[src/rtl/fifo_rd_sched.sv]
// fifo_rd_sched
//   Read-side controller of the async FIFO, clocked by rclk. Arbitrates the
//   single FIFO read port among NREQ consumers (round-robin), owns the read
//   pointer (binary + Gray), the memory read address and the registered empty
//   flag. The pop is zero-latency: the word at raddr belongs to the requester
//   whose gnt bit is high in the same cycle.
//
//   Optional feature: define RD_BURST_EN to let a granted requester keep the
//   grant for up to MAXBURST consecutive pops while its req stays high.
//
// Ports
//   rclk      in   read-domain clock
//   rrst_n    in   synchronous active-low reset
//   rq2_wptr  in   Gray write pointer, already synchronized into rclk
//   req       in   per-requester read request (level)
//   gnt       out  one-hot grant, combinational; a word is popped this cycle
//   rinc      out  read strobe (|gnt)
//   raddr     out  memory read address
//   rptr      out  registered Gray read pointer, to the write-domain sync
//   rempty    out  registered empty flag
module fifo_rd_sched #(
  parameter int ADDRSIZE = 4,
  parameter int NREQ     = 4,
  parameter int MAXBURST = 4
) (
  input  logic                rclk,
  input  logic                rrst_n,
  input  logic [ADDRSIZE:0]   rq2_wptr,
  input  logic [NREQ-1:0]     req,
  output logic [NREQ-1:0]     gnt,
  output logic                rinc,
  output logic [ADDRSIZE-1:0] raddr,
  output logic [ADDRSIZE:0]   rptr,
  output logic                rempty
);

  localparam int IW = (NREQ > 1) ? $clog2(NREQ) : 1;

  if (NREQ < 2 || NREQ > 8) begin : g_chk_nreq
    $error("fifo_rd_sched: NREQ must be 2..8");
  end
  if (MAXBURST < 1 || MAXBURST > 15) begin : g_chk_burst
    $error("fifo_rd_sched: MAXBURST must be 1..15");
  end

  logic [ADDRSIZE:0] rbin_q, rbin_d;
  logic [ADDRSIZE:0] rptr_q, rptr_d;
  logic              rempty_q, rempty_d;
  logic [IW-1:0]     last_q, last_d;

  logic [IW-1:0]     win_idx;
  logic              win_vld;
  logic [IW-1:0]     rot_idx;
  logic              hold;

`ifdef RD_BURST_EN
  localparam int CW = $clog2(MAXBURST + 1);

  // cnt_q counts consecutive pops of the current burst owner (last_q).
  // Zero means no burst is open (after reset), so the reset value of last_q
  // never grants a burst to requester NREQ-1. A pop won through rotation
  // opens a new burst with a count of one.
  logic [CW-1:0] cnt_q, cnt_d;

  assign hold = (cnt_q != '0) && (cnt_q < CW'(MAXBURST)) && req[last_q];
`else
  assign hold = 1'b0;
`endif

  // Round-robin search starting at last+1. Scanning from the far end down
  // lets the closest asserted request overwrite the others.
  always_comb begin
    win_idx = '0;
    win_vld = 1'b0;
    rot_idx = '0;
    for (int k = NREQ - 1; k >= 0; k--) begin
      rot_idx = IW'((int'(last_q) + 1 + k) % NREQ);
      if (req[rot_idx]) begin
        win_idx = rot_idx;
        win_vld = 1'b1;
      end
    end
    if (hold) begin
      win_idx = last_q;
      win_vld = 1'b1;
    end
  end

  assign gnt  = (win_vld && !rempty_q) ? (NREQ'(1) << win_idx) : '0;
  assign rinc = |gnt;

  always_comb begin
    rbin_d   = rbin_q + {{ADDRSIZE{1'b0}}, rinc};
    rptr_d   = rbin_d ^ (rbin_d >> 1);
    // Compare the next Gray pointer so the final pop raises rempty on the
    // very edge that consumes the word; no grant can follow it.
    rempty_d = (rptr_d == rq2_wptr);
    last_d   = rinc ? win_idx : last_q;
  end

`ifdef RD_BURST_EN
  always_comb begin
    cnt_d = cnt_q;
    if (rinc) begin
      cnt_d = hold ? (cnt_q + CW'(1)) : CW'(1);
    end
  end
`endif

  always_ff @(posedge rclk) begin
    if (!rrst_n) begin
      rbin_q   <= '0;
      rptr_q   <= '0;
      rempty_q <= 1'b1;
      last_q   <= IW'(NREQ - 1);
`ifdef RD_BURST_EN
      cnt_q    <= '0;
`endif
    end else begin
      rbin_q   <= rbin_d;
      rptr_q   <= rptr_d;
      rempty_q <= rempty_d;
      last_q   <= last_d;
`ifdef RD_BURST_EN
      cnt_q    <= cnt_d;
`endif
    end
  end

  assign raddr  = rbin_q[ADDRSIZE-1:0];
  assign rptr   = rptr_q;
  assign rempty = rempty_q;

endmodule

[config.mk]
export PLATFORM = ihp-sg13g2
export DESIGN_NAME = fifo_rd_sched
export DESIGN_NICKNAME = d
export VERILOG_FILES = /design/src/rtl/fifo_rd_sched.sv
export SDC_FILE = /design/constraint.sdc
export NUM_CORES = 1
export LEC_CHECK = 0
export ABC_AREA = 1
export BUFFER_PORTS_ARGS = -buffer_cell sg13g2_buf_2
export CAP_MARGIN = 20
export CORE_AREA = 24 24 87 90
export DETAILED_ROUTE_END_ITERATION = 7
export DIE_AREA = 0 0 111 114
export GPL_TIMING_DRIVEN = 0
export PLACE_DENSITY = 0.65
export RECOVER_POWER = 25
export SYNTH_ARGS = -nofsm -noshare
export SYNTH_HDL_FRONTEND = slang
export SYNTH_SLANG_ARGS = --single-unit
[constraint.sdc]
create_clock -name rclk -period 3.85 [get_ports rclk]
set_clock_uncertainty 0.1 [all_clocks]
set_input_delay 0.1925 -clock rclk [delete_from_list [all_inputs] [get_ports rclk]]
set_output_delay 0.1925 -clock rclk [all_outputs]
set_load 0.02 [all_outputs]
==> impl_metrics.prom, run 1 <==
# TYPE chip_impl_metric gauge
chip_impl_metric{name="finalSetupViolCount",unit=""} 0
chip_impl_metric{name="grt_overflow_total",unit=""} 0
chip_impl_metric{name="post_synth_instance_area",unit="mm^2"} 0.001533
chip_impl_metric{name="ys_seq_area_share",unit="%"} 38.34
chip_impl_metric{name="ys.warnings.count",unit=""} 1
chip_impl_metric{name="antennaDiodeCount",unit=""} 0
chip_impl_metric{name="worstPathArrival",unit="ns"} 1.48
chip_impl_metric{name="vias",unit=""} 826
chip_impl_metric{name="num_rows",unit=""} 16
chip_impl_metric{name="synth_mux_area_share",unit="%"} 0
chip_impl_metric{name="synth-xor-area-share",unit="%"} 2.840
chip_impl_metric{name="multi_input_area",unit="um^2"} 834.6
chip_impl_metric{name="slew_headroom",unit="%"} 86.09
chip_impl_metric{name="port_buffers",unit=""} 25
chip_impl_metric{name="max-clock-path-buffers",unit=""} 2
chip_impl_metric{name="io_pins",unit=""} 26
chip_impl_metric{name="routabilityCongestion",unit=""} 0.4987
chip_impl_metric{name="grt_first_pass_wirelength",unit="um"} 4939
chip_impl_info{name="setup.worst_path.class",value="reg2out"} 1
chip_impl_metric{name="place_inst",unit=""} 162
chip_impl_metric{name="report.final.hold_viol_count",unit=""} 0
chip_impl_metric{name="drt-total-wl",unit="um"} 3101
chip_impl_info{name="largest_family_of_logic_cells_by_synthesized_area",value="simple AND/OR/NAND/NOR gates"} 1
chip_impl_info{name="setup_repair_after_global_routing_missed_its_margin",value="no"} 1
chip_impl_info{name="final_cell_mix",value="sg13g2_nand2_1 (34), sg13g2_buf_2 (22), sg13g2_inv_1 (17)"} 1
chip_impl_metric{name="post-cts-setup-buffers",unit=""} 0
chip_impl_metric{name="finalCoreUtilization",unit="%"} 48.81
chip_impl_metric{name="number_of_global_route_vias_before_repair",unit=""} 879
chip_impl_metric{name="drt_drc",unit=""} 0
chip_impl_metric{name="flow.area_growth_from_synthesis",unit="%"} 21.07
chip_impl_metric{name="clk_latency",unit="ns"} 0.17
chip_impl_info{name="endpoint_kind",value="output port"} 1
chip_impl_metric{name="cp_max_fo",unit=""} 8
chip_impl_metric{name="place_hpwl",unit="um"} 2679
chip_impl_metric{name="floorplan.die_area",unit="mm^2"} 0.01265
chip_impl_metric{name="die_height",unit="um"} 114
chip_impl_metric{name="fill_cells",unit=""} 258
chip_impl_metric{name="antenna_found_initial",unit=""} 0
chip_impl_metric{name="number_of_cells_upsized_or_downsized_after_cts",unit=""} 0
chip_impl_metric{name="synth.avg_cell_area",unit="um^2"} 12.17
chip_impl_metric{name="initial_core_utilization",unit="%"} 40.31
chip_impl_metric{name="fraction_of_final_layout_cells_with_drive_strength_greater_than_1",unit="%"} 21.21
chip_impl_metric{name="power",unit="mW"} 0.3321
chip_impl_metric{name="cts.reportedPaths.clkPinSlew",unit="ns"} 0.07
chip_impl_metric{name="final.setup.tns",unit="ns"} 0
chip_impl_metric{name="yosys.cell_types.count",unit=""} 19
chip_impl_metric{name="vdd_drop_max",unit="mV"} 1.031
chip_impl_metric{name="fin_crit",unit="ns"} 1.772
chip_impl_metric{name="synth-simple-area-share",unit="%"} 45.68
chip_impl_info{name="worst_hold_path_type",value="in2reg"} 1
chip_impl_info{name="critical_path.startpoint_type",value="flop"} 1
chip_impl_metric{name="pin_count_of_the_biggest_net_entering_global_routing",unit=""} 9
chip_impl_metric{name="detail_route.wl_per_cell",unit="um"} 18.79
chip_impl_metric{name="hold_buffer_count_at_cts",unit=""} 0
chip_impl_metric{name="drt.antenna.violating_nets",unit=""} 0
chip_impl_metric{name="sequential_cell_area",unit="um^2"} 587.9
chip_impl_metric{name="instances_no_fill",unit=""} 165
chip_impl_metric{name="tightest_slew",unit="ns"} 0.3488
chip_impl_info{name="layout_commonest_cell",value="sg13g2_nand2_1"} 1
chip_impl_metric{name="cts_made_buffers",unit=""} 3
chip_impl_metric{name="cts.sink_count",unit=""} 12
chip_impl_metric{name="fanout_violations",unit=""} 0
chip_impl_metric{name="floorplan.core_area",unit="mm^2"} 0.003803
chip_impl_metric{name="max_cap_viol_count",unit=""} 0
chip_impl_metric{name="worst_endpoint_required_time",unit="ns"} 3.56
chip_impl_metric{name="grt_util_all_layers",unit="%"} 3.533
chip_impl_metric{name="detail_route.first_pass.iterations",unit=""} 4
chip_impl_info{name="cts_tree",value="done"} 1
chip_impl_metric{name="drt_iter0_markers",unit=""} 60
chip_impl_metric{name="htreeDepth",unit=""} 1
chip_impl_metric{name="fp.dieW",unit="um"} 111
chip_impl_metric{name="ratio_of_final_minimum_period_to_clock_period",unit="%"} 46.03
chip_impl_info{name="clk_root_buffer_cell",value="sg13g2_buf_2"} 1
chip_impl_metric{name="detail_route.vias_per_cell",unit=""} 5.006
chip_impl_metric{name="postSynthCellCount",unit=""} 126
chip_impl_metric{name="tap_cells",unit=""} 0
chip_impl_metric{name="timing.fmax",unit="MHz"} 564.2
chip_impl_metric{name="yosys_register_bits",unit=""} 12
chip_impl_info{name="run_status",value="finished clean"} 1
chip_impl_metric{name="area_fraction_in_compound_gates_after_synthesis",unit="%"} 5.917
chip_impl_metric{name="power_leakage",unit="nW"} 123.9
chip_impl_metric{name="drv_slew",unit=""} 0
chip_impl_metric{name="areal_power_density_over_the_cells",unit="mW/mm^2"} 178.9
chip_impl_metric{name="fin_nets",unit=""} 178
worst paths after layout:
| check | from | end | slack [ns] | cells after the start |
|---|---|---|---|---|
| worst max-delay path | last_q[0] | gnt[1] | 2.08 | 13 |
| worst min-delay path | rrst_n | rempty | 0.08 | 2 |
| worst max register to register | last_q[0] | rempty | 2.20 | 14 |
| worst min register to register | last_q[1] | last_q[1] | 0.27 | 2 |
cells by family after synthesis:
family	Yosys count
compound gates	10
other cells	1
flops	12
xor+xnor	3
buf+inv	18
simple gates	82
per-stage QoR:
| step | setup slack, ns | hold slack [ns] | area (um^2) |
|---|---|---|---|
| 3_3_place_gp | 2.264 | 0.2538 | 1840 |
| 6_report | 2.078 | 0.08478 | 1856 |
| 3_5_place_dp | 2.231 | 0.2590 | 1840 |
| 4_1_cts | 2.082 | 0.08513 | 1867 |
| 5_1_grt | 1.921 | 0.06994 | 1856 |
| 2_1_floorplan | 2.451 | 0.1615 | 1613 |
cell type report:
type / count / share of cell area, %
Timing Repair Buffer: 25 / 11.63
Tie cell: 12 / 4.692
Sequential cell: 12 / 31.67
Multi-Input combinational cell: 95 / 44.97
Clock buffer: 3 / 1.466
Inverter: 18 / 5.572
state kept, by name, summed over array words and instances (netlist names):
| register | count |
|---|---|
| last_q | 2 |
| rbin_q | 4 |
| rempty | 1 |
| rptr | 5 |
critical path: stages, from the launching register on:
cell,delay [ns]
sg13g2_dfrbpq_1,0.31
sg13g2_inv_4,0.08
sg13g2_nand2_1,0.05
sg13g2_nand2_2,0.06
sg13g2_inv_1,0.05
sg13g2_nor2_1,0.05
sg13g2_o21ai_1,0.09
sg13g2_nand3b_1,0.12
sg13g2_nand2_1,0.05
sg13g2_o21ai_1,0.07
sg13g2_inv_1,0.07
sg13g2_nand2_1,0.09
sg13g2_nor2_1,0.08
sg13g2_buf_2,0.12
where the power goes:
group / total (mW) / switching, mW / internal (mW)
clock: 0.0405 / 0.0248 / 0.0156
combinational: 0.108 / 0.0688 / 0.0390
sequential: 0.184 / 0.00611 / 0.178
layer usage:
metal	GRT usage [%]	vias to the layer above	wire, um
Metal1	-	471	-
Metal4	0	0	11
Metal2	8.446	349	1674
Metal5	0	-	0
Metal3	5.996	6	1416
synthesized netlist by cell type:
cell             instances  area, um^2
sg13g2_nand2_1          34       246.8
sg13g2_inv_1            17       92.53
sg13g2_nor2_1           13       94.35
sg13g2_dfrbpq_1         12       587.9
sg13g2_nand3_1          12       108.9
sg13g2_nand2_2           9       97.98
sg13g2_a21oi_1           7       63.50
sg13g2_and3_1            3       38.10
sg13g2_nor2_2            3       32.66
sg13g2_o21ai_1           3       27.22
sg13g2_nand2b_1          2       18.14
sg13g2_nand3b_1          2       25.40
sg13g2_nor2b_1           2       18.14
sg13g2_xnor2_1           2       29.03
sg13g2_inv_4             1       10.89
sg13g2_nand4_1           1       10.89
sg13g2_nor3_1            1       9.072
sg13g2_tiehi             1       7.258
sg13g2_xor2_1            1       14.52
(Power assumes the default switching activity.)
==> run 2, diff against run 1 <==
ABC_AREA = 0   (was 1)
clock period = 1.52 ns   (was 3.85 ns; I/O delays follow)
==> impl_metrics.prom, run 2 <==
# TYPE chip_impl_metric gauge
chip_impl_info{name="run_status",value="finished clean"} 1
chip_impl_metric{name="worst_endpoint_required_time",unit="ns"} 1.47
chip_impl_info{name="endpoint_kind",value="flop"} 1
chip_impl_info{name="final_cell_mix",value="sg13g2_buf_2 (26), sg13g2_nor2_1 (12), sg13g2_tiehi (12)"} 1
chip_impl_info{name="worst_hold_path_type",value="in2reg"} 1
chip_impl_metric{name="yosys_register_bits",unit=""} 12
chip_impl_info{name="clk_root_buffer_cell",value="sg13g2_buf_2"} 1
chip_impl_metric{name="synth.avg_cell_area",unit="um^2"} 15.49
chip_impl_metric{name="yosys.cell_types.count",unit=""} 21
chip_impl_metric{name="detail_route.wl_per_cell",unit="um"} 20.96
chip_impl_metric{name="grt_overflow_total",unit=""} 0
chip_impl_metric{name="ratio_of_final_minimum_period_to_clock_period",unit="%"} 92.42
chip_impl_metric{name="r2r_setup_slack",unit="ns"} 0.12
chip_impl_metric{name="detail_route.first_pass.iterations",unit=""} 4
chip_impl_metric{name="slew_headroom",unit="%"} 90.41
chip_impl_metric{name="post_synth_instance_area",unit="mm^2"} 0.001441
chip_impl_metric{name="fraction_of_final_layout_cells_with_drive_strength_greater_than_1",unit="%"} 25.55
chip_impl_info{name="setup.worst_path.class",value="reg2reg"} 1
chip_impl_metric{name="hold-worst-slack",unit="ns"} 0.04844
chip_impl_metric{name="yosysTopAreaCellShare",unit="%"} 40.81
chip_impl_metric{name="fanout_violations",unit=""} 0
chip_impl_metric{name="flow.area_growth_from_synthesis",unit="%"} 26.57
chip_impl_metric{name="metal3_length",unit="um"} 1052
chip_impl_info{name="netlist.top_cell.by_area",value="sg13g2_dfrbpq_1"} 1
chip_impl_metric{name="vias",unit=""} 697
chip_impl_metric{name="pin_count_of_the_biggest_net_entering_global_routing",unit=""} 9
chip_impl_metric{name="worstPathArrival",unit="ns"} 1.35
chip_impl_metric{name="ys_seq_area_share",unit="%"} 40.81
chip_impl_metric{name="routabilityCongestion",unit=""} 0.5051
chip_impl_metric{name="grt_util_all_layers",unit="%"} 3.353
chip_impl_info{name="synth_top_cells_by_area",value="sg13g2_dfrbpq_1 (41%), sg13g2_xnor2_1 (11%), sg13g2_nor2_1 (6.5%)"} 1
chip_impl_metric{name="place_hpwl",unit="um"} 2370
chip_impl_metric{name="floorplan.core_area",unit="mm^2"} 0.003803
chip_impl_metric{name="vdd_drop_max",unit="mV"} 4.135
chip_impl_metric{name="instances_no_fill",unit=""} 137
chip_impl_metric{name="max-clock-path-buffers",unit=""} 2
chip_impl_metric{name="tightest_slew",unit="ns"} 0.2404
chip_impl_metric{name="finalCoreUtilization",unit="%"} 47.95
chip_impl_metric{name="timing.fmax",unit="MHz"} 711.9
chip_impl_metric{name="max_cap_viol_count",unit=""} 0
chip_impl_metric{name="clk_latency",unit="ns"} 0.17
chip_impl_metric{name="detail_route.vias_per_cell",unit=""} 5.088
chip_impl_metric{name="postSynthCellCount",unit=""} 93
chip_impl_metric{name="place_inst",unit=""} 132
chip_impl_metric{name="fp.dieW",unit="um"} 111
chip_impl_metric{name="grt_first_pass_wirelength",unit="um"} 4572
chip_impl_metric{name="drv_slew",unit=""} 0
chip_impl_metric{name="power",unit="mW"} 0.7001
chip_impl_metric{name="fin_crit",unit="ns"} 1.405
chip_impl_metric{name="cts.sink_count",unit=""} 12
chip_impl_metric{name="initial_core_utilization",unit="%"} 37.88
chip_impl_metric{name="num_rows",unit=""} 16
chip_impl_info{name="layout_commonest_cell",value="sg13g2_buf_2"} 1
chip_impl_metric{name="largest_register_ffs",unit=""} 5
chip_impl_metric{name="drt_iter0_markers",unit=""} 43
chip_impl_metric{name="htreeDepth",unit=""} 1
chip_impl_metric{name="floorplan.die_area",unit="mm^2"} 0.01265
chip_impl_metric{name="drt.antenna.violating_nets",unit=""} 0
chip_impl_metric{name="dp_slack",unit="ns"} -0.005169
chip_impl_metric{name="cp_max_fo",unit=""} 8
chip_impl_metric{name="ys.warnings.count",unit=""} 1
chip_impl_metric{name="cts_made_buffers",unit=""} 3
chip_impl_info{name="most_common_cell_in_the_synthesized_netlist",value="sg13g2_nor2_1"} 1
chip_impl_metric{name="die_height",unit="um"} 114
chip_impl_metric{name="route.metal4.wl",unit="um"} 53
chip_impl_metric{name="layout_setup_ws",unit="ns"} 0.1152
chip_impl_info{name="cts_tree",value="done"} 1
chip_impl_metric{name="report.final.hold_viol_count",unit=""} 0
chip_impl_metric{name="areal_power_density_over_the_cells",unit="mW/mm^2"} 383.9
chip_impl_metric{name="fin_nets",unit=""} 150
chip_impl_metric{name="drt-total-wl",unit="um"} 2871
chip_impl_metric{name="number_of_global_route_vias_before_repair",unit=""} 696
chip_impl_metric{name="cts.reportedPaths.clkPinSlew",unit="ns"} 0.07
chip_impl_metric{name="port_buffers",unit=""} 25
chip_impl_metric{name="tap_cells",unit=""} 0
chip_impl_info{name="synth.cells.most_frequent",value="sg13g2_nor2_1 (13), sg13g2_dfrbpq_1 (12), sg13g2_xnor2_1 (11)"} 1
chip_impl_info{name="synth_flop_cell",value="sg13g2_dfrbpq_1"} 1
chip_impl_metric{name="antennaDiodeCount",unit=""} 0
chip_impl_metric{name="io_pins",unit=""} 26
chip_impl_metric{name="wl_metal2",unit="um"} 1765
chip_impl_info{name="critical_path.startpoint_type",value="flop"} 1
chip_impl_metric{name="power_leakage",unit="nW"} 126.8
chip_impl_metric{name="finalSetupViolCount",unit=""} 0
chip_impl_metric{name="antenna_found_initial",unit=""} 0
chip_impl_metric{name="drt_drc",unit=""} 0
## run 2: changes by cell type after synthesis, moves of 3 or more
| cell | change |
|---|---|
| sg13g2_xnor2_1 | +9 |
| sg13g2_nand3_1 | -8 |
| sg13g2_nor2_2 | -3 |
| sg13g2_xor2_1 | +4 |
| sg13g2_nor2b_1 | +4 |
| sg13g2_o21ai_1 | +3 |
| sg13g2_and3_1 | -3 |
| sg13g2_nand2_1 | -26 |
| sg13g2_nand2_2 | -9 |
| sg13g2_inv_1 | -13 |
| sg13g2_buf_8 | +3 |
## run 2: cell type report
class	count	area [um^2]
plain buffers	3	70.76
repair buffers	30	268.5
flip-flops and latches	12	591.5
tie cells	12	87.09
multi-input cells	72	749.3
fillers	258	1980
clock buffers	3	27.22
inverters	5	29.03
## run 2: per-layer routing
layer / vias to the layer above / global-route usage (%) / share of wire (%)
Metal5: - / 0 / 0
Metal4: 0 / 0 / 1.8
Metal3: 16 / 4.405 / 37
Metal2: 292 / 9.757 / 61
Metal1: 389 / - / -
## run 2: timing repair
item	4_1_cts	5_1_grt
pin swaps	0	4
gates resized for setup	1	4
hold buffers	1	0
setup buffers	0	1
hold endpoints to repair	4	0
setup endpoints to repair	1	1
## run 2: where the power goes
| group | total, mW | switching (mW) | internal (mW) |
|---|---|---|---|
| clock network | 0.102 | 0.0628 | 0.0396 |
| registers | 0.451 | 0.00798 | 0.443 |
| logic | 0.147 | 0.0751 | 0.0714 |
| total | 0.700 | 0.146 | 0.554 |
## run 2: through the flow
step / instance area [um^2] / setup TNS (ns)
5_1_grt: 1823 / -0.01101
4_1_cts: 1816 / 0
3_5_place_dp: 1769 / -0.005169
6_report: 1823 / 0
3_3_place_gp: 1747 / 0
2_1_floorplan: 1520 / 0
## run 2: cells by family after synthesis
| family | Yosys count | share of synthesized area [%] |
|---|---|---|
| xor gates and xnor gates | 16 | 16.12 |
| buffers and inverters | 8 | 6.927 |
| AOI/OAI and AO/OA | 16 | 10.32 |
| DFF | 12 | 40.81 |
| other | 1 | 0.5038 |
| and+or+nand+nor | 38 | 22.80 |
| muxes | 2 | 2.519 |
## run 2: critical path, stage by stage, from the launching register on
cell and delay (ns):
sg13g2_dfrbpq_2 0.21, sg13g2_buf_8 0.07, sg13g2_buf_2 0.12, sg13g2_nand3b_1 0.16, sg13g2_o21ai_1 0.14, sg13g2_xnor2_1 0.14
sg13g2_xor2_1 0.14, sg13g2_nand3_1 0.10, sg13g2_o21ai_1 0.09
## run 2: final timing paths
path               startpoint        end  depth (start not counted)
hold / removal    rq2_wptr[2]     rempty                          4
setup reg to reg    rbin_q[1]     rempty                          8
setup / recovery    rbin_q[1]     rempty                          8
hold reg to reg     last_q[0]  last_q[0]                          2
==> run 3, diff against run 2 <==
==> constraint.sdc (replaced) <==
create_clock -name rclk -period 1.52 [get_ports rclk]
set_clock_uncertainty 0.1 [all_clocks]
set_input_delay 0.228 -clock rclk [delete_from_list [all_inputs] [get_ports rclk]]
set_output_delay 0.228 -clock rclk [all_outputs]
set_load 0.02 [all_outputs]
==> impl_metrics.prom, run 3 (synthesis gave the netlist of run 2 again) <==
# TYPE chip_impl_metric gauge
chip_impl_metric{name="power.clock.fraction",unit="%"} 14.3
chip_impl_metric{name="cts_made_buffers",unit=""} 3
chip_impl_metric{name="io_pins",unit=""} 26
chip_impl_metric{name="place_hpwl",unit="um"} 2370
chip_impl_info{name="run_status",value="finished clean"} 1
chip_impl_metric{name="layout_setup_ws",unit="ns"} 0.1186
chip_impl_metric{name="num_rows",unit=""} 16
chip_impl_info{name="endpoint_kind",value="flop"} 1
chip_impl_info{name="clk_root_buffer_cell",value="sg13g2_buf_2"} 1
chip_impl_metric{name="antenna_found_initial",unit=""} 0
chip_impl_metric{name="place_inst",unit=""} 132
chip_impl_info{name="r2r-start",value="last_q[1]"} 1
chip_impl_metric{name="fp.dieW",unit="um"} 111
chip_impl_metric{name="instances_no_fill",unit=""} 142
chip_impl_metric{name="tap_cells",unit=""} 0
chip_impl_metric{name="ratio_of_final_minimum_period_to_clock_period",unit="%"} 92.20
chip_impl_info{name="critical_path.startpoint_type",value="flop"} 1
chip_impl_metric{name="drt_iter0_markers",unit=""} 75
chip_impl_metric{name="cts.reportedPaths.clkPinSlew",unit="ns"} 0.07
chip_impl_metric{name="max_stage_delay",unit="ns"} 0.26
chip_impl_metric{name="grt_util_all_layers",unit="%"} 3.353
chip_impl_metric{name="fanout_violations",unit=""} 0
chip_impl_metric{name="tightest_slew",unit="ns"} 0.2091
chip_impl_info{name="layout_commonest_cell",value="sg13g2_buf_2"} 1
chip_impl_info{name="critPathSlowestCell",value="sg13g2_dfrbpq_1"} 1
chip_impl_metric{name="routabilityCongestion",unit=""} 0.5051
chip_impl_metric{name="power_report.internal_total",unit="mW"} 0.5575
chip_impl_metric{name="fin_nets",unit=""} 155
chip_impl_info{name="worst_path_most_repeated_cell",value="sg13g2_buf_1"} 1
chip_impl_metric{name="clk_latency",unit="ns"} 0.16
chip_impl_metric{name="power_frac_comb",unit="%"} 21.9
chip_impl_metric{name="flow.area_growth_from_synthesis",unit="%"} 28.09
chip_impl_metric{name="sequential_cell_area",unit="um^2"} 587.9
chip_impl_metric{name="floorplan.die_area",unit="mm^2"} 0.01265
chip_impl_info{name="hp-start",value="rrst_n"} 1
chip_impl_metric{name="antennaDiodeCount",unit=""} 0
chip_impl_metric{name="sw_frac_of_total",unit="%"} 20.92
chip_impl_metric{name="detail_route.vias_per_cell",unit=""} 5.014
chip_impl_metric{name="finalSetupViolCount",unit=""} 0
chip_impl_metric{name="areal_power_density_over_the_cells",unit="mW/mm^2"} 382.1
chip_impl_metric{name="floorplan.core_area",unit="mm^2"} 0.003803
chip_impl_metric{name="slew_headroom",unit="%"} 91.66
chip_impl_metric{name="worstPathArrival",unit="ns"} 1.35
chip_impl_info{name="path_cells",value="mux2_1 -> a22oi_1 -> o21ai_1 -> buf_2 -> buf_1 -> buf_1 -> buf_1 -> buf_1 -> buf_1 -> buf_1 -> nand2_1 -> nand3_1"} 1
chip_impl_metric{name="pwr-share-seq",unit="%"} 63.8
chip_impl_metric{name="initial_core_utilization",unit="%"} 37.88
chip_impl_metric{name="fraction_of_final_layout_cells_with_drive_strength_greater_than_1",unit="%"} 22.54
chip_impl_metric{name="drt-total-wl",unit="um"} 2872
chip_impl_metric{name="max_cap_viol_count",unit=""} 0
chip_impl_metric{name="power_leakage",unit="nW"} 127.3
chip_impl_metric{name="fill_cells",unit=""} 248
chip_impl_metric{name="detail_route.first_pass.iterations",unit=""} 4
chip_impl_info{name="setup.worst_path.class",value="reg2reg"} 1
chip_impl_metric{name="number_of_global_route_vias_before_repair",unit=""} 696
chip_impl_metric{name="vdd_drop_max",unit="mV"} 2.033
chip_impl_metric{name="max-clock-path-buffers",unit=""} 2
chip_impl_info{name="worst_hold_path_type",value="in2reg"} 1
chip_impl_metric{name="cp_max_fo",unit=""} 6
chip_impl_metric{name="dp_slack",unit="ns"} -0.005169
chip_impl_metric{name="grt_overflow_total",unit=""} 0
chip_impl_metric{name="vias",unit=""} 712
chip_impl_metric{name="report.final.hold_viol_count",unit=""} 0
chip_impl_metric{name="timing.fmax",unit="MHz"} 713.6
chip_impl_metric{name="detail_route.wl_per_cell",unit="um"} 20.23
chip_impl_metric{name="drt_drc",unit=""} 0
chip_impl_metric{name="cts.sink_count",unit=""} 12
chip_impl_metric{name="grt_first_pass_wirelength",unit="um"} 4572
chip_impl_metric{name="largest_register_ffs",unit=""} 5
chip_impl_metric{name="drt.antenna.violating_nets",unit=""} 0
chip_impl_metric{name="htreeDepth",unit=""} 1
chip_impl_metric{name="multi_input_area",unit="um^2"} 749.3
chip_impl_metric{name="fin_crit",unit="ns"} 1.401
chip_impl_info{name="final_cell_mix",value="sg13g2_buf_2 (25), sg13g2_buf_1 (13), sg13g2_nor2_1 (12), sg13g2_dfrbpq_1 (12), sg13g2_tiehi (12)"} 1
chip_impl_info{name="cts_tree",value="done"} 1
chip_impl_metric{name="pin_count_of_the_biggest_net_entering_global_routing",unit=""} 9
chip_impl_metric{name="hold_buffer_count_at_cts",unit=""} 0
chip_impl_metric{name="port_buffers",unit=""} 25
chip_impl_metric{name="drv_slew",unit=""} 0
chip_impl_info{name="setup_repair_after_global_routing_missed_its_margin",value="yes"} 1
chip_impl_metric{name="die_height",unit="um"} 114
chip_impl_metric{name="worst_endpoint_required_time",unit="ns"} 1.47
chip_impl_info{name="crit_path_start",value="last_q[1]"} 1
chip_impl_metric{name="net-switching-power",unit="mW"} 0.1475
run 3: routing by layer:
metal	GRT usage (%)	part of all wire, %	routed length, um
Metal4	0	3.3	95
Metal2	9.757	61	1743
Metal5	0	0	0
Metal3	4.405	36	1034
run 3: power by group through the flow:
stage	Sequential [mW]	Combinational (mW)	Clock, mW
final	0.450	0.154	0.101
after global routing	0.450	0.173	0.120
after CTS	0.449	0.147	0.110
after detailed placement	0.458	0.146	0
after global placement	0.457	0.140	0
after floorplan	0.465	0.0898	0
run 3: layout make-up:
type | instances | share of cell area [%]
repair buffers | 35 | 15.93
multi-input cells | 72 | 40.61
inverters | 5 | 1.573
plain buffers | 3 | 3.835
tie cells | 12 | 4.720
clock buffers | 3 | 1.475
flip-flops and latches | 12 | 31.86
run 3: path summary, 6_finish.rpt:
| kind | endpoint | slack (ns) | cells past startpoint |
|---|---|---|---|
| setup / recovery | last_q[0] | 0.12 | 12 |
| hold reg to reg | last_q[0] | 0.26 | 2 |
| setup reg to reg | last_q[0] | 0.12 | 12 |
| hold / removal | rempty | 0.11 | 2 |
run 3: timing repair:
item,CTS,global route
pin swaps,0,2
cloned,0,0
hold endpoints to repair,0,0
endpoints found under the setup margin,1,3
setup buffers,0,7
resized for setup,1,2
run 3: critical path, delay by kind of cell, from the launching register on:
family / cells / cell delay (ns)
muxes: 1 / 0.19
buffers and inverters: 7 / 0.49
AOI/OAI and AO/OA: 2 / 0.13
DFF: 1 / 0.26
and+or+nand+nor: 2 / 0.11
run 3: metrics by stage:
stage / power, mW / setup TNS [ns] / area (um^2) / utilization (%) / hold WS [ns]
floorplan: 0.5545 / 0 / 1520 / - / 0.1934
detailed placement: 0.6039 / -0.005169 / 1769 / 46.52 / 0.2407
finish: 0.7051 / 0 / 1845 / 48.52 / 0.1088
global route: 0.7432 / -0.01304 / 1845 / 48.52 / 0.1007
CTS: 0.7059 / 0 / 1800 / 47.33 / 0.1001
global placement: 0.5968 / 0 / 1747 / 45.94 / 0.2197
